**config.mk**
```make
export PLATFORM = ihp-sg13g2
export DESIGN_NAME = control_unit_flat
export DESIGN_NICKNAME = d
export VERILOG_FILES = /design/src/rtl/control_pkg.sv /design/src/rtl/control_unit_if.sv /design/src/rtl/control_unit_cond_logic.sv /design/src/rtl/control_unit.sv /design/src/flat_wrapper.sv
export SDC_FILE = /design/constraint.sdc
export NUM_CORES = 1
export LEC_CHECK = 0
export ABC_AREA = 1
export BUFFER_PORTS_ARGS = -buffer_cell sg13g2_buf_4
export CORE_AREA = 18 18 81 84
export CTS_CLUSTER_SIZE = 4
export DETAILED_ROUTE_END_ITERATION = 16
export DIE_AREA = 0 0 99 102
export PLACE_DENSITY_LB_ADDON = 0.15
export SYNTH_ARGS = -nofsm -noshare
export SYNTH_HDL_FRONTEND = slang
export SYNTH_SLANG_ARGS = --single-unit
```
**constraint.sdc**
```tcl
create_clock -name clk -period 2.4 [get_ports clk]
set_input_delay 0.36 -clock clk [delete_from_list [all_inputs] [get_ports clk]]
set_output_delay 0.36 -clock clk [all_outputs]
set_load 0.005 [all_outputs]
```
**src/rtl/control_pkg.sv**
```systemverilog
// Shared encodings, FSM state and instruction decode for the control unit.
// The decode table is pure combinational; the top adds condition gating and memory sequencing.
package control_pkg;

  localparam logic [3:0] COND_EQ = 4'h0, COND_NE = 4'h1, COND_CS = 4'h2, COND_CC = 4'h3;
  localparam logic [3:0] COND_MI = 4'h4, COND_PL = 4'h5, COND_VS = 4'h6, COND_VC = 4'h7;
  localparam logic [3:0] COND_HI = 4'h8, COND_LS = 4'h9, COND_GE = 4'hA, COND_LT = 4'hB;
  localparam logic [3:0] COND_GT = 4'hC, COND_LE = 4'hD, COND_AL = 4'hE, COND_NV = 4'hF;

  localparam logic [1:0] ALU_ADD = 2'b00, ALU_SUB = 2'b01, ALU_AND = 2'b10, ALU_ORR = 2'b11;

  localparam logic [1:0] OP_DP = 2'b00, OP_MEM = 2'b01, OP_BR = 2'b10, OP_NOP = 2'b11;

  localparam logic [3:0] CMD_AND = 4'b0000, CMD_SUB = 4'b0010, CMD_ADD = 4'b0100;
  localparam logic [3:0] CMD_CMP = 4'b1010, CMD_ORR = 4'b1100;

  typedef enum logic {S_EXEC, S_WAIT} state_t;

  typedef struct packed {
    logic n;
    logic z;
    logic c;
    logic v;
  } flags_t;

  typedef struct packed {
    logic [1:0] reg_src;
    logic [1:0] imm_src;
    logic [1:0] alu_ctl;
    logic       alu_src;
    logic       mem_to_reg;
    logic       dp_write;   // command writes Rd
    logic       dp_valid;   // recognised data-processing command (may set NZ)
    logic       cv_update;  // arithmetic command, also sets CV
    logic       is_load;
    logic       is_store;
    logic       branch;
  } dec_t;

  function automatic dec_t decode(input logic [1:0] op, input logic [5:0] funct);
    dec_t d;
    d = '0;
    d.alu_ctl = ALU_ADD;
    case (op)
      OP_DP: begin
        d.alu_src = funct[5];
        case (funct[4:1])
          CMD_ADD: begin d.alu_ctl = ALU_ADD; d.dp_write = 1'b1; d.dp_valid = 1'b1; d.cv_update = 1'b1; end
          CMD_SUB: begin d.alu_ctl = ALU_SUB; d.dp_write = 1'b1; d.dp_valid = 1'b1; d.cv_update = 1'b1; end
          CMD_AND: begin d.alu_ctl = ALU_AND; d.dp_write = 1'b1; d.dp_valid = 1'b1; end
          CMD_ORR: begin d.alu_ctl = ALU_ORR; d.dp_write = 1'b1; d.dp_valid = 1'b1; end
          CMD_CMP: begin d.alu_ctl = ALU_SUB; d.dp_valid = 1'b1; d.cv_update = 1'b1; end
          default: ;
        endcase
      end
      OP_MEM: begin
        d.alu_src = 1'b1;
        d.imm_src = 2'b01;
        d.alu_ctl = funct[3] ? ALU_ADD : ALU_SUB;
        if (funct[0]) begin
          d.is_load    = 1'b1;
          d.mem_to_reg = 1'b1;
        end else begin
          d.is_store = 1'b1;
          d.reg_src  = 2'b10;
        end
      end
      OP_BR: begin
        d.imm_src = 2'b10;
        d.alu_src = 1'b1;
        d.reg_src = 2'b01;
        d.branch  = 1'b1;
      end
      default: ;
    endcase
    return d;
  endfunction

endpackage

```
**src/rtl/control_unit_if.sv**
```systemverilog
// Data-memory handshake: the controller requests, memory signals completion with MemReady.
interface control_unit_if;
  logic MemReq;
  logic MemWrite;
  logic MemReady;

  modport master (output MemReq, output MemWrite, input MemReady);
  modport slave  (input MemReq, input MemWrite, output MemReady);
endinterface

```
**src/rtl/control_unit_cond_logic.sv**
```systemverilog
// ARM condition-code evaluation against NZCV flags; purely combinational.
module cond_logic
  import control_pkg::*;
(
  input  logic [3:0] cond,
  input  logic [3:0] Flags,
  output logic       CondEx
);

  logic n, z, c, v;
  assign {n, z, c, v} = Flags;

  always_comb begin
    CondEx = 1'b0;
    case (cond)
      COND_EQ: CondEx = z;
      COND_NE: CondEx = ~z;
      COND_CS: CondEx = c;
      COND_CC: CondEx = ~c;
      COND_MI: CondEx = n;
      COND_PL: CondEx = ~n;
      COND_VS: CondEx = v;
      COND_VC: CondEx = ~v;
      COND_HI: CondEx = c & ~z;
      COND_LS: CondEx = ~c | z;
      COND_GE: CondEx = (n == v);
      COND_LT: CondEx = (n != v);
      COND_GT: CondEx = ~z & (n == v);
      COND_LE: CondEx = z | (n != v);
      COND_AL: CondEx = 1'b1;
      default: CondEx = 1'b0;
    endcase
  end

endmodule

```
**src/rtl/control_unit.sv**
```systemverilog
// Single-cycle decode plus an EXEC/WAIT sequencer that stalls on slow data memory.
// Decode outputs are same-cycle; Stall holds PC/Instr while MemReady is low, up to MEM_TIMEOUT cycles.
module control_unit
  import control_pkg::*;
#(
  parameter int MEM_TIMEOUT = 15
) (
  input  logic                  clk,
  input  logic                  reset,
  input  logic [31:0]           Instr,
  input  logic [3:0]            ALUFlags,
  control_unit_if.master        mem,
  output logic [1:0]            RegSrc,
  output logic [1:0]            ImmSrc,
  output logic [1:0]            ALUControl,
  output logic                  RegWrite,
  output logic                  ALUSrc,
  output logic                  MemtoReg,
  output logic                  PCSrc,
  output logic                  Stall,
  output logic                  MemErr,
  output logic [3:0]            Flags
);

  localparam int CNT_W = $clog2(MEM_TIMEOUT + 1);

  state_t             state;
  logic [CNT_W-1:0]   cnt;
  logic [CNT_W:0]     cnt_inc;
  flags_t             flags_q;
  logic               mem_err_q;

  dec_t               dec;
  logic               cond_ex;
  logic               is_mem;
  logic               timeout;
  logic               mem_req, mem_write, reg_write, stall, pc_src;
  logic               unused_instr;

  assign dec          = decode(Instr[27:26], Instr[25:20]);
  assign is_mem       = dec.is_load | dec.is_store;
  assign unused_instr = ^{Instr[19:16], Instr[11:0]};

  cond_logic u_cond (
    .cond   (Instr[31:28]),
    .Flags  (flags_q),
    .CondEx (cond_ex)
  );

  // Abort in the cycle the counter would reach MEM_TIMEOUT, so the EXEC cycle counts as wait 1.
  assign cnt_inc = {1'b0, cnt} + (CNT_W + 1)'(1);
  assign timeout = (cnt_inc >= (CNT_W + 1)'(MEM_TIMEOUT));

  always_comb begin
    mem_req   = 1'b0;
    mem_write = 1'b0;
    reg_write = 1'b0;
    stall     = 1'b0;
    if (reset) begin
      case (state)
        S_EXEC: begin
          if (cond_ex) begin
            reg_write = dec.dp_write;
            if (is_mem) begin
              mem_req   = 1'b1;
              mem_write = dec.is_store;
              if (mem.MemReady) reg_write = dec.is_load;
              else              stall     = 1'b1;
            end
          end
        end
        S_WAIT: begin
          if (mem.MemReady) begin
            mem_req   = 1'b1;
            mem_write = dec.is_store;
            reg_write = dec.is_load;
          end else if (!timeout) begin
            mem_req   = 1'b1;
            mem_write = dec.is_store;
            stall     = 1'b1;
          end
        end
        default: ;
      endcase
    end
  end

  assign pc_src = reset & cond_ex & ~stall &
                  (dec.branch | (reg_write & (Instr[15:12] == 4'hF)));

  always_ff @(posedge clk or negedge reset) begin
    if (!reset) begin
      state     <= S_EXEC;
      cnt       <= '0;
      flags_q   <= '0;
      mem_err_q <= 1'b0;
    end else begin
      case (state)
        S_EXEC: begin
          if (cond_ex && is_mem && !mem.MemReady) begin
            state <= S_WAIT;
            cnt   <= CNT_W'(1);
          end
          if (cond_ex && dec.dp_valid && Instr[20]) begin
            flags_q.n <= ALUFlags[3];
            flags_q.z <= ALUFlags[2];
            if (dec.cv_update) begin
              flags_q.c <= ALUFlags[1];
              flags_q.v <= ALUFlags[0];
            end
          end
        end
        S_WAIT: begin
          if (mem.MemReady || timeout) begin
            state <= S_EXEC;
            cnt   <= '0;
            if (!mem.MemReady) mem_err_q <= 1'b1;
          end else begin
            cnt <= cnt_inc[CNT_W-1:0];
          end
        end
        default: state <= S_EXEC;
      endcase
    end
  end

  assign mem.MemReq   = mem_req;
  assign mem.MemWrite = mem_write;
  assign RegSrc       = dec.reg_src;
  assign ImmSrc       = dec.imm_src;
  assign ALUControl   = dec.alu_ctl;
  assign ALUSrc       = dec.alu_src;
  assign MemtoReg     = dec.mem_to_reg;
  assign RegWrite     = reg_write;
  assign PCSrc        = pc_src;
  assign Stall        = stall;
  assign MemErr       = mem_err_q;
  assign Flags        = flags_q;

endmodule

```
**src/flat_wrapper.sv**
```systemverilog
// flat-port wrapper written by rule: the top's interface ports become plain ports
module control_unit_flat import control_pkg::*;
#(
  parameter int MEM_TIMEOUT = 15
)
  (clk, reset, Instr, ALUFlags, RegSrc, ImmSrc, ALUControl, RegWrite, ALUSrc, MemtoReg, PCSrc, Stall, MemErr, Flags, mem_MemReq, mem_MemWrite, mem_MemReady);
  control_unit_if mem_i ();
  input  logic clk;
  input  logic reset;
  input  logic [31:0] Instr;
  input  logic [3:0] ALUFlags;
  output logic [1:0] RegSrc;
  output logic [1:0] ImmSrc;
  output logic [1:0] ALUControl;
  output logic RegWrite;
  output logic ALUSrc;
  output logic MemtoReg;
  output logic PCSrc;
  output logic Stall;
  output logic MemErr;
  output logic [3:0] Flags;
  output wire logic [$bits(mem_i.MemReq)-1:0] mem_MemReq;
  output wire logic [$bits(mem_i.MemWrite)-1:0] mem_MemWrite;
  input wire logic [$bits(mem_i.MemReady)-1:0] mem_MemReady;
  assign mem_MemReq = mem_i.MemReq;
  assign mem_MemWrite = mem_i.MemWrite;
  assign mem_i.MemReady = mem_MemReady;
  control_unit #(.MEM_TIMEOUT(MEM_TIMEOUT)) u_core (.clk(clk), .reset(reset), .Instr(Instr), .ALUFlags(ALUFlags), .mem(mem_i), .RegSrc(RegSrc), .ImmSrc(ImmSrc), .ALUControl(ALUControl), .RegWrite(RegWrite), .ALUSrc(ALUSrc), .MemtoReg(MemtoReg), .PCSrc(PCSrc), .Stall(Stall), .MemErr(MemErr), .Flags(Flags));
endmodule
```
---- Word level (Yosys, flattened, before mapping) ----
Index checks and enable logic that the tools add are counted.
W data, S select, Z words.
word-level totals
  output and inout bits ................... 18
  register bits ........................... 10
  logic and storage cells ................. 113
operators by class
  eq/ne operators ......................... 24
  bitwise operators ....................... 17
  reduce and logical (&&, ||, !) cells .... 17
  add/sub/neg operators ................... 1
  multiplexer cells ....................... 46
  order comparisons ....................... 1
operator list
  operator               number
  $eq A4 B4 Y1 const B   10
  $mux W1                30
  $eq A4 B3 Y1 const B   5
  $pmux W4 S2            2
  $pmux W1 S15           1
  $eq A4 B2 Y1 const B   3
  $pmux W1 S2            6
  $logic_not A4 Y1       2
  $mux W4                2
  $not A1 Y1             7
  $and A1 B1 Y1          6
  $pmux W2 S3            1
  $reduce_and A3 Y1      2
  $add A4 B1 Y5 const B  1
  $ge A5 B4 Y1 const B   1
  $reduce_or A5 Y1       1
  $eq A4 B1 Y1 const B   1
  $logic_and A1 B1 Y1    4
  $mux W2                2
  $or A1 B1 Y1           4
  $pmux W2 S2            1
  $reduce_or A2 Y1       2
  $reduce_or A4 Y1       1
  $mux W3                1
  10 further kinds       10

---- Depth between registers and ports, before layout ----
Gate-level depths: netlist of the first run.
  depth in word-level cells ............... 12
  gate-level depth with buffers ........... 14

---- Cells and area by module ----
From an unflattened synthesis of the first run, not the netlist that was laid out.
second synthesis, totals
  cell total of the unflattened synthesis .. 131
  area, all modules ....................... 1509.5 µm²
modules (own cells, without submodules)
  module        cells an instance  area each (µm²)  seq. area each (µm²)  times used
  control_unit  93                 1213.8           489.9                 1
  cond_logic    38                 295.7            0.0                   1

---- Worst setup path after synthesis of the first run ----
Ideal clock, no wire load.
  path kind ............................... input to output
  start ................................... input Instr[31]
  end ..................................... output PCSrc
  stages on the path ...................... 10
  setup slack ............................. 1.048 ns
  data arrival time ....................... 0.992 ns
  required time ........................... 2.040 ns
  cell sequence ........................... nand2_2 -> a21oi_1 -> nand2_1 -> nand2_1 -> nand3_1 -> nand2_2 -> nand2_2 -> nand4_1 -> nand3_1 -> nor2b_1
on the way
  word-level cells in the longest chain between the ends .. 8
  elaborated cells between the ends (all ways) .. 28
  those cells by class .................... eq/ne: 14; mux: 7; bitwise: 6; reduce/logical: 1
RTL lines
  item                                                  line                                    text
  start, declared                                       flat_wrapper.sv:10                      input logic [31:0] Instr;
  $eq A4 B4 Y1, or another cell as far along            control_unit_cond_logic.sv:15           case (cond)
  $pmux W1 S15 (*)                                      control_unit_cond_logic.sv:15
  $mux W1                                               control_unit.sv:62                      if (cond_ex) begin
  $pmux W1 S2                                           control_unit.sv:60                      case (state)
  $mux W1                                               control_unit.sv:59                      if (reset) begin
  $and A1 B1 Y1 / $not A1 Y1 (equally long branches)    control_unit.sv:89, control_unit.sv:88
  $or A1 B1 Y1 / $and A1 B1 Y1 (equally long branches)  control_unit.sv:89, control_unit.sv:88
  $and A1 B1 Y1 (*)                                     control_unit.sv:88                      assign pc_src = reset & cond_ex & ~stall &
  end, declared                                         flat_wrapper.sv:18                      output logic PCSrc;
Mark *: on every way between the ends. The rest lies on a longest branch, timed or not.

---- Worst setup path in the final report of the first run ----
  start ................................... input Instr[29]
  end ..................................... output PCSrc
Same word-level chain as after synthesis.

==> results of run 1 <==
[Yosys cell counts]
cell / instances / share of area (%)
a21o_1: 1 / 0.81
a21oi_1: 11 / 6.4
a21oi_2: 1 / 0.93
and4_1: 1 / 0.93
buf_1: 1 / 0.46
dfrbpq_1: 10 / 31
inv_1: 15 / 5.2
inv_2: 5 / 2.3
inv_4: 4 / 2.8
mux2_1: 1 / 1.2
nand2_1: 23 / 11
nand2_2: 9 / 6.3
nand2b_1: 4 / 2.3
nand3_1: 16 / 9.3
nand3b_1: 2 / 1.6
nand4_1: 3 / 2.1
nor2_1: 10 / 4.6
nor2_2: 3 / 2.1
nor2b_1: 3 / 1.7
nor3_1: 1 / 0.58
nor3_2: 1 / 1.0
nor4_1: 2 / 1.4
o21ai_1: 5 / 2.9
xor2_1: 1 / 0.93
[report_power, final]
| part | internal [mW] | switching (mW) |
|---|---|---|
| Sequential | 0.252 | 0.0154 |
| Clock | 0.0249 | 0.0334 |
| Combinational | 0.0663 | 0.0608 |
| Total | 0.343 | 0.110 |
[final timing paths]
kind	slack, ns	depth (start not counted)	from	end
worst max-delay path	0.74	14	Instr[29]	PCSrc
worst min-delay path	0.29	1	u_core.MemErr$_DFFE_PN0P_	u_core.MemErr$_DFFE_PN0P_
worst max register to register	1.24	11	u_core.Flags[3]$_DFFE_PN0P_	u_core.Flags[1]$_DFFE_PN0P_
worst min register to register	0.29	1	u_core.MemErr$_DFFE_PN0P_	u_core.MemErr$_DFFE_PN0P_
max in group asynchronous	1.74	2	reset	u_core.Flags[2]$_DFFE_PN0P_
min in group asynchronous	0.39	1	reset	u_core.state$_DFF_PN0_
[routing by layer]
layer   vias to the layer above  wire, um  GRT usage (%)  share of wire, %
Metal5                        -         0              0                 0
Metal4                        0        42              0               1.2
Metal3                       14      1390           7.40                39
Metal2                      426      2090           13.1                59
Metal1                      526         -              -                 -
[state kept, by name, indices dropped and copies added (netlist names)]
register,cells
u_core.cnt,4
u_core.Flags,4
u_core.MemErr,1
u_core.state,1
[kinds of logic after synthesis]
logic type,after synthesis
AOI/OAI and AO/OA,18
xor gates and xnor gates,1
buffers and inverters,25
and+or+nand+nor,78
muxes,1
DFF,10
[layout make-up]
class | count | area, um^2
clock buffers | 3 | 27.2
fillers | 256 | 1840
inverters | 24 | 161
multi-input cells | 98 | 904
flip-flops and latches | 10 | 490
repair buffers | 41 | 588
[cells in the final DEF, fill, tap and decap left out]
cell type and instances:
buf_4 40, nand2_1 23, nand3_1 16, inv_1 15
a21oi_1 11, nor2_1 10, dfrbpq_1 10, nand2_2 9
inv_2 5, o21ai_1 5, inv_4 4, nand2b_1 4
nor2_2 3, nand4_1 3, nor2b_1 3, buf_2 3
nand3b_1 2, nor4_1 2, a21o_1 1, a21oi_2 1
xor2_1 1, nor3_1 1, and4_1 1, nor3_2 1
mux2_1 1, buf_1 1
[metrics by stage]
stage	utilization [%]	hold WS (ns)	setup slack, ns	cell area (um^2)	instances
after floorplan	-	0.264	1.05	1560	133
after global placement	53.4	0.276	0.766	2140	173
after detailed placement	53.4	0.278	0.742	2140	173
after CTS	54.1	0.296	0.740	2170	176
after global routing	54.1	0.316	0.536	2170	176
final	54.1	0.291	0.743	2170	176
[worst register-to-register path: stages, from the launching register on]
cell      delay, ns
dfrbpq_1       0.24
inv_2          0.05
nand2_2        0.04
nand2_1        0.04
nand2_1        0.04
nand3_1        0.09
a21oi_1        0.10
nand2_2        0.08
nand2_2        0.07
nand3_1        0.15
nor2_1         0.09
a21oi_1        0.04
==> summary.md, run 1 <==
| Metric | Value |
|---|---|
| Highest Clock Rate | `603 MHz` |
| Status | `finished, final reports clean` |
| Cells along the critical path | `buf_4, inv_4, nand2_1, nand3_1, nand2_1, nand2_1, nand2_1, nand2_2, nand2_2, nand2_2, nand4_1, nand3_1, nor2b_1, buf_4` |
| Slew @ Worst Pin | `0.197 ns` |
| Unique masters post-synth | `24` |
| WL/cell | `~20 um` |
| Slew margin rel. | `just over 90%` |
| Final Hold Fails | `0` |
| Fin Clk Skew | `0.00673 ns` |
| Worst min path class | `reg2reg` |
| Drt via density | `5.49` |
| N_diodes | `0` |
| Fin crit period | `roughly 1.7 ns` |
| Max-slew violation count | `0` |
| Number of global-route vias before repair | `between 900 and 1,000` |
| Cts bufs inserted | `3` |
| RSZ-0062 raised after global routing | `false` |
| Post-Syn Instances | `around 130` |
| GRT Util Overall | `4.97%` |
| Final Total Pwr | `0.452 mW` |
| Maximum fanout along the worst path | `5` |
| Synth warn | `1` |
| Crit start category | `input port` |
| Simple-Gate Fraction of Synth Area | `44.7%` |
| Port-buffer cells | `40` |
| Multiplexer area fraction after synthesis | `1.16%` |
| Worst path bufs/invs | `3` |
| First-pass GRT wire length | `5630 um` |
| CTS H-tree depth | `1` |
| Cts repair resizes | `0` |
| Type of destination of the critical path | `output port` |
| Seq/Total Area, Yosys | `31.4%` |
| XOR/XNOR Fraction of Synth Area | `0.929%` |
| Routed via count | `about 970` |
| Initial core utilization | `39.0%` |
| Crit path arrival time | `approximately 1.3 ns` |
| Rows | `17` |
| Nets | `between 200 and 250` |
| Hold_buf cts | `0` |
| CTS tree | `built` |
| Routed WL | `3520 um` |
| DRT antenna net count | `0` |
| Pwr dens | `208 mW/mm^2` |
| Sink Count | `10` |
| Tcrit/Tclk final | `69.1%` |
| WS Path Type | `in2out` |
| P&R area growth vs syn | `38.9%` |
| CP dominant cell by count | `nand2_1` |
| Max-Cap Viols | `0` |
| Clock latency on the worst-skew pair | `0.16 ns` |
| Final setup vio count | `0` |
| Well Taps | `0` |
| Delay of the slowest critical-path stage | `around 0.1 ns` |
| Routability cong. | `~0.52` |
| Die X-Extent | `99 um` |
| Layout cell share with drive strength beyond 1 | `37.5%` |
| Setup Fix Bufs, Post-CTS | `0` |
| Syn Nets | `about 170` |
| CP max stage cell | `nand3_1` |
| DIE HEIGHT | `102 um` |
| Worst ir drop on vdd | `3.46 mV` |
| CP required | `2.04 ns` |
| Leak | `between 100 and 150 nW` |
| Io pins | `between 50 and 60` |
| Die ar. | `0.0101 mm^2` |
| Initial antenna violation count | `0` |
| Clock Pin Slew Worst Setup and Hold Paths | `0.06 ns` |
| First-pass iteration count of the detailed router | `4` |
| #FFs+latches synth | `10` |
| Post-Synthesis Cell Area | `0.00156 mm^2` |
| Detailed-route DRC error count | `0` |
| Post-synthesis compound-gate area fraction | `11.0%` |
| Setup_tns | `0 ns` |
| CTS Root Cell | `buf_2` |
| Worst-case clock buffer depth | `2` |
| Std-Cell Core Area | `0.00401 mm^2` |
| Max-fanout violation count | `0` |
| Largest family of logic cells by synthesized area | `simple AND/OR/NAND/NOR gates` |
| Total global routing overflow | `0` |
| Largest net degree at the start of global routing | `8` |
| Starting DRT DRC Count | `67` |
| DP HPWL | `3090 um` |
| Cell family with most CP delay | `simple AND/OR/NAND/NOR gates` |
| Synth Area per Inst | `11.7 um^2` |
Power figures use the tool's default switching activity.
==> inputs of run 2 (changes only) <==
--- a/config.mk
+++ b/config.mk
@@ -5,7 +5,7 @@
 export SDC_FILE = /design/constraint.sdc
 export NUM_CORES = 1
 export LEC_CHECK = 0
-export ABC_AREA = 1
+export ABC_AREA = 0
 export BUFFER_PORTS_ARGS = -buffer_cell sg13g2_buf_4
 export CORE_AREA = 18 18 81 84
 export CTS_CLUSTER_SIZE = 4
==> constraint.sdc (replaced) <==
create_clock -name clk -period 1.5 [get_ports clk]
set_input_delay 0.225 -clock clk [delete_from_list [all_inputs] [get_ports clk]]
set_output_delay 0.225 -clock clk [all_outputs]
set_load 0.005 [all_outputs]
==> summary.md, run 2 <==
| Metric | Value |
|---|---|
| Die X-Extent | `99 um` |
| Worst ir drop on vdd | `0.907 mV` |
| WL Metal4 | `24 um` |
| WL/cell | `21.7 um` |
| Rows | `17` |
| Io pins | `57` |
| Well Taps | `0` |
| DRT Metal2 WL | `1850 um` |
| Synth top area share | `32.9%` |
| Fin crit period | `1.51 ns` |
| Synth Area per Inst | `13.3 um^2` |
| Highest Clock Rate | `662 MHz` |
| Largest area contributor in the netlist | `dfrbpq_1` |
| Seq/Total Area, Yosys | `32.9%` |
| Initial core utilization | `~37%` |
| Slew margin rel. | `92.5%` |
| First-pass GRT wire length | `5850 um` |
| Type of destination of the critical path | `output port` |
| Syn Nets | `151` |
| Final core utilization | `54.6%` |
| DR WL Metal3 | `1650 um` |
| Fin Clk Skew | `approximately 0.0023 ns` |
| Delay of the slowest critical-path stage | `0.28 ns` |
| Unique masters post-synth | `27` |
| Fin worst setup slack | `-0.00990 ns` |
| Routed via count | `882` |
| Die ar. | `0.0101 mm^2` |
| CP required | `1.27 ns` |
| Total global routing overflow | `0` |
| CP max stage cell | `or4_1` |
| Top cells by area, synth | `dfrbpq_1 (33%), nand2_1 (6.8%), mux2_1 (6.1%)` |
| Top FF cell, synth | `dfrbpq_1` |
| Cells along the critical path | `xor2_1, xnor2_1, and4_1, or4_1, buf_2, a21oi_2, nor2_2, buf_4` |
| Failing checks | `setup timing` |
| Max-slew violation count | `0` |
| Max-fanout violation count | `0` |
| Slew @ Worst Pin | `0.189 ns` |
| Port-buffer cells | `40` |
| Max-Cap Viols | `0` |
| Layout cell share with drive strength beyond 1 | `34.4%` |
| Cts bufs inserted | `3` |
| Sink Count | `10` |
| Status | `finished with violations` |
| Routability cong. | `0.554` |
| P&R area growth vs syn | `47.0%` |
| Filler Cells Inserted | `~250` |
| DP Cell Count | `155` |
| Commonest non-fill, non-tap cells in the layout | `buf_4 (40), nand2_1 (14), inv_1 (11), o21ai_1 (10), buf_1 (10)` |
| DP HPWL | `3000 um` |
| Maximum fanout along the worst path | `5` |
| Clock latency on the worst-skew pair | `roughly 0.15 ns` |
| Multi-input gate area | `945 um^2` |
| Crit path arrival time | `1.28 ns` |
| Post-Synthesis Cell Area | `~0.0015 mm^2` |
| WS Path Type | `reg2out` |
| Starting DRT DRC Count | `31` |
| GRT Util Overall | `approximately 5.1%` |
| #FFs+latches synth | `10` |
| RSZ-0062 raised after global routing | `true` |
| N_diodes | `0` |
| Worst-case clock buffer depth | `2` |
| Synth warn | `1` |
| Finished Layout Cells | `163` |
| CTS Root Cell | `buf_2` |
| Crit start category | `flop` |
| Cell family with most CP delay | `simple AND/OR/NAND/NOR gates` |
| First-pass iteration count of the detailed router | `4` |
| Final setup vio count | `2` |
| Cell with the most instances after synthesis | `nand2_1` |
| Post-Syn Instances | `112` |
| Leak | `127 nW` |
| Synth cell count leaders | `nand2_1 (14), inv_1 (11), nor2_1 (11)` |
| Clock Pin Slew Worst Setup and Hold Paths | `around 0.05 ns` |
| CTS H-tree depth | `1` |
| Commonest non-fill, non-tap cell in the layout | `buf_4` |
| Worst min path class | `in2reg` |
| Std-Cell Core Area | `between 0.004 and 0.005 mm^2` |
| Sequential cell area | `495 um^2` |
| Final Hold Fails | `0` |
| DIE HEIGHT | `102 um` |
| Initial antenna violation count | `0` |
| Number of global-route vias before repair | `951` |
| Tcrit/Tclk final | `101%` |
| Nets | `204` |
| Pwr dens | `396 mW/mm^2` |
| CTS tree | `built` |
| Largest net degree at the start of global routing | `9` |
| DRT antenna net count | `0` |
| Drt via density | `between 5 and 6` |
| Detailed-route DRC error count | `0` |
| Hold_buf cts | `0` |
| Routed WL | `3530 um` |
| Worst path bufs/invs | `2` |
[run 2: cell types whose count changed after synthesis, sizes merged, moves of 3 or more]
cell   previous run  this run
nand3            16         4
o21ai             5        10
inv              24        11
mux2              1         5
xnor2             0         3
nand2            32        15
and2              0         3
a21oi            12         8
[run 2: path summary, 6_finish.rpt]
check / startpoint / to / slack, ns / cells after the start
worst max-delay path: u_core.Flags[3]$_DFFE_PN0P_ / mem_MemReq / -0.01 / 8
worst min-delay path: ALUFlags[3] / u_core.Flags[3]$_DFFE_PN0P_ / 0.26 / 2
worst max register to register: u_core.Flags[3]$_DFFE_PN0P_ / u_core.Flags[0]$_DFFE_PN0P_ / 0.13 / 7
worst min register to register: u_core.MemErr$_DFFE_PN0P_ / u_core.MemErr$_DFFE_PN0P_ / 0.29 / 1
max in group asynchronous: reset / u_core.cnt[1]$_DFFE_PN0P_ / 1.06 / 2
min in group asynchronous: reset / u_core.cnt[2]$_DFFE_PN0P_ / 0.27 / 1
[run 2: cell families (layout without fill, tap and decap cells)]
group | Yosys count | count (layout) | synth area share (%)
and+or+nand+nor | 56 | 56 | 33.7
AOI/OAI and AO/OA | 22 | 22 | 14.2
buffers and inverters | 14 | 65 | 6.58
DFF | 10 | 10 | 32.9
muxes | 6 | 6 | 8.65
xor gates and xnor gates | 4 | 4 | 3.90
[run 2: worst reg2reg max path, delay by kind of cell, from the launching register on]
kind	cells	stage delay, ns
simple gates	4	0.60
flops	1	0.21
xor+xnor	1	0.17
mux	1	0.17
buf+inv	1	0.11
[run 2: power breakdown]
part | switching, mW | total [mW] | internal [mW]
registers | 0.0522 | 0.505 | 0.453
logic | 0.115 | 0.274 | 0.159
clock network | 0.0487 | 0.0884 | 0.0397
[run 2: layout make-up]
class / count / area share (%)
inverter: 11 / 2.73
timing repair buffer: 51 / 30.2
sequential: 10 / 22.6
clock buffer: 3 / 1.24
multi-input combinational: 88 / 43.2
[run 2: through the flow]
| stage | setup TNS, ns | worst slack [ns] | total power [mW] | cell area, um^2 | hold WS [ns] |
|---|---|---|---|---|---|
| final | -0.0179 | -0.00990 | 0.867 | 2190 | 0.261 |
| after global routing | -0.533 | -0.131 | 0.922 | 2190 | 0.253 |
| after CTS | -0.0226 | -0.0226 | 0.872 | 2180 | 0.257 |
| after detailed placement | 0 | 0.00111 | 0.767 | 2080 | 0.277 |
| after global placement | 0 | 0.0308 | 0.762 | 2080 | 0.276 |
| after floorplan | 0 | 0.263 | 0.642 | 1490 | 0.271 |
[run 2: timing repair]
item,4_1_cts,5_1_grt
endpoints found under the setup margin,5,7
cloned,0,0
endpoints found under the hold margin,0,0
pin swaps,5,3
setup buffers,5,1
resized for setup,8,3
[run 2: per-layer routing]
layer / GRT usage (%) / share of wire (%)
Metal2: 12.1 / 53
Metal3: 8.47 / 47
Metal4: 0 / 0.68
Metal5: 0 / 0
==> inputs of run 3 (changes only) <==
--- a/config.mk
+++ b/config.mk
@@ -14,4 +14,5 @@
 export PLACE_DENSITY_LB_ADDON = 0.15
 export SYNTH_ARGS = -nofsm -noshare
 export SYNTH_HDL_FRONTEND = slang
+export SYNTH_HIERARCHICAL = 1
 export SYNTH_SLANG_ARGS = --single-unit
==> summary.md, run 3 <==
| Metric | Value |
|---|---|
| First-pass iteration count of the detailed router | `4` |
| Worst r2r path cells | `10` |
| Sequential power share | `59.2%` |
| Setup Fix Bufs, Post-CTS | `0` |
| Die X-Extent | `just under 100 um` |
| Placed Area | `roughly 0.0021 mm^2` |
| GRT Util Overall | `5.08%` |
| Synth warn | `5` |
| Std-Cell Core Area | `0.00401 mm^2` |
| Total global routing overflow | `0` |
| Crit start category | `flop` |
| Routed WL | `3460 um` |
| Clock Pin Slew Worst Setup and Hold Paths | `0.05 ns` |
| Fin worst setup slack | `-0.150 ns` |
| Pwr dens | `373 mW/mm^2` |
| Max-slew violation count | `0` |
| Fin Clk Skew | `around 0.00086 ns` |
| Maximum fanout along the worst path | `3` |
| CP required | `1.27 ns` |
| Unique masters post-synth | `25` |
| Worst min path class | `in2async` |
| Seq/Total Area, Yosys | `about a third` |
| CTS Root Cell | `buf_2` |
| DP Cell Count | `159` |
| Commonest non-fill, non-tap cell in the layout | `buf_4` |
| Top FF cell, synth | `dfrbpq_1` |
| Logic pwr share | `29.7%` |
| Synth Area per Inst | `13.4 um^2` |
| Synth cell count leaders | `a21oi_1 (12), o21ai_1 (12), dfrbpq_1 (10), nor2b_1 (10), inv_1 (9)` |
| Sw Share | `23.4%` |
| Failing checks | `setup timing` |
| Slew @ Worst Pin | `0.213 ns` |
| Commonest non-fill, non-tap cells in the layout | `buf_4 (40), buf_1 (13), o21ai_1 (12), a21oi_1 (12), nor2b_1 (10)` |
| Dpl ws | `-0.0521 ns` |
| Finished Layout Cells | `162` |
| Number of global-route vias before repair | `935` |
| Multi-input gate area | `889 um^2` |
| Sequential cell area | `about 490 um^2` |
| Hold slack | `0.262 ns` |
| Cts bufs inserted | `3` |
| Worst-case clock buffer depth | `2` |
| Rows | `17` |
| Top cells by area, synth | `dfrbpq_1 (34%), a21oi_1 (7.5%), o21ai_1 (7.5%)` |
| Post-Syn Instances | `108` |
| Largest area contributor in the netlist | `dfrbpq_1` |
| Filler Cells Inserted | `~240` |
| Flop2flop setup slack | `0.03 ns` |
| Nets | `203` |
| Slew margin rel. | `91.5%` |
| Initial core utilization | `36.2%` |
| Post-Synthesis Cell Area | `0.00145 mm^2` |
| Internal | `0.614 mW` |
| Detailed-route DRC error count | `0` |
| DIE HEIGHT | `102 um` |
| CTS tree | `built` |
| Clk pwr share | `11.1%` |
| Hold_buf cts | `0` |
| Type of destination of the critical path | `output port` |
| DP HPWL | `slightly below 3000 um` |
| P&R area growth vs syn | `48.1%` |
| Final setup vio count | `5` |
| #FFs+latches synth | `10` |
| Final core utilization | `53.6%` |
| Leak | `128 nW` |
| Routability cong. | `~0.54` |
| RSZ-0062 raised after global routing | `true` |
| Post-route cell area | `0.00215 mm^2` |
| N_diodes | `0` |
| Largest net degree at the start of global routing | `9` |
| Well Taps | `0` |
| Routed via count | `slightly below 900` |
| Tcrit/Tclk final | `110%` |
| Final Hold Fails | `0` |
| Starting DRT DRC Count | `between 40 and 50` |
| R2r endpoint | `u_core/Flags[2]$_DFFE_PN0P_` |
| WL/cell | `21.4 um` |
| Initial antenna violation count | `0` |
| P_sw | `0.188 mW` |
| R2R Path Start | `u_core/Flags[0]$_DFFE_PN0P_` |
| Layout cell share with drive strength beyond 1 | `~32%` |
| Port-buffer cells | `40` |
| Synth top area share | `33.8%` |
| Syn Nets | `approximately 150` |
| Worst ir drop on vdd | `1.85 mV` |
| First-pass GRT wire length | `5770 um` |
| Max-fanout violation count | `0` |
| Drt via density | `about 5.5` |
| Status | `finished with violations` |
| Fin crit period | `about 1.6 ns` |
| Clock latency on the worst-skew pair | `0.16 ns` |
| Crit path arrival time | `about 1.4 ns` |
| Max-Cap Viols | `0` |
| WS Path Type | `reg2out` |
| Io pins | `57` |
| CTS H-tree depth | `1` |
| DRT antenna net count | `0` |
| Highest Clock Rate | `606 MHz` |
| Die ar. | `approximately 0.010 mm^2` |
| Sink Count | `10` |
==> run 3: cell count changes after synthesis, sizes merged, moves of 3 or more <==
cell	delta
nor4	+3
nor2b	+7
or2	+4
nor2	-4
a21oi	+4
nand2	-11
==> run 3: stage by stage <==
| stage | total power, mW | setup TNS [ns] |
|---|---|---|
| floorplan | 0.584 | 0 |
| global placement | 0.708 | -0.0932 |
| detailed placement | 0.713 | -0.166 |
| CTS | 0.805 | -0.664 |
| global route | 0.847 | -1.46 |
| finish | 0.802 | -0.531 |
==> run 3: layout make-up <==
type                    instances  area share (%)
multi-input cells              85            41.4
repair buffers                 55            32.2
flip-flops and latches         10            22.9
inverters                       9            2.28
clock buffers                   3            1.27
==> run 3: metal layers <==
metal   GRT usage (%)  routed length [um]  up-vias
Metal4              0                  15        0
Metal3           8.21                1610        6
Metal5              0                   0        -
Metal2           12.5                1840      380
Metal1              -                   -      502
==> run 3: worst max path at each step <==
stage / startpoint / endpoint / slack [ns] / depth (start not counted)
after global routing: u_core/Flags[0]$_DFFE_PN0P_ / PCSrc / -0.27 / 11
final: u_core/Flags[0]$_DFFE_PN0P_ / PCSrc / -0.15 / 11
after detailed placement: Instr[30] / PCSrc / -0.05 / 12
after global placement: Instr[30] / PCSrc / -0.04 / 12
after floorplan: u_core/Flags[0]$_DFFE_PN0P_ / Stall / 0.12 / 9
after CTS: u_core/Flags[3]$_DFFE_PN0P_ / PCSrc / -0.18 / 11
==> run 3: cells by family (layout without fill, tap and decap cells) <==
family                    after synthesis  count (layout)  synth area share, %
xor gates and xnor gates                2               2                 2.00
and+or+nand+nor                        51              51                 33.9
DFF                                    10              10                 33.8
muxes                                   4               4                 5.00
buffers and inverters                  13              67                 6.50
AOI/OAI and AO/OA                      28              28                 18.9
==> run 3: critical path, cell delays in order (launching register included) <==
cell	delay, ns
dfrbpq_2	0.21
xnor2_1	0.12
o21ai_1	0.08
a221oi_1	0.15
nor2_1	0.07
xnor2_1	0.11
buf_2	0.11
o21ai_1	0.09
nor2_1	0.08
o21ai_1	0.06
a21oi_1	0.09
buf_4	0.11
==> run 3: power groups by stage <==
stage	clock network, mW	logic [mW]	registers (mW)
floorplan	0	0.114	0.471
global placement	0	0.231	0.478
detailed placement	0	0.234	0.479
CTS	0.0929	0.238	0.474
global route	0.101	0.264	0.482
finish	0.0891	0.238	0.475
==> run 3: what timing repair did <==
item,in CTS,in global routing
pin swaps,5,5
setup endpoints to repair,6,9
resized for setup,3,3
cloned,0,0
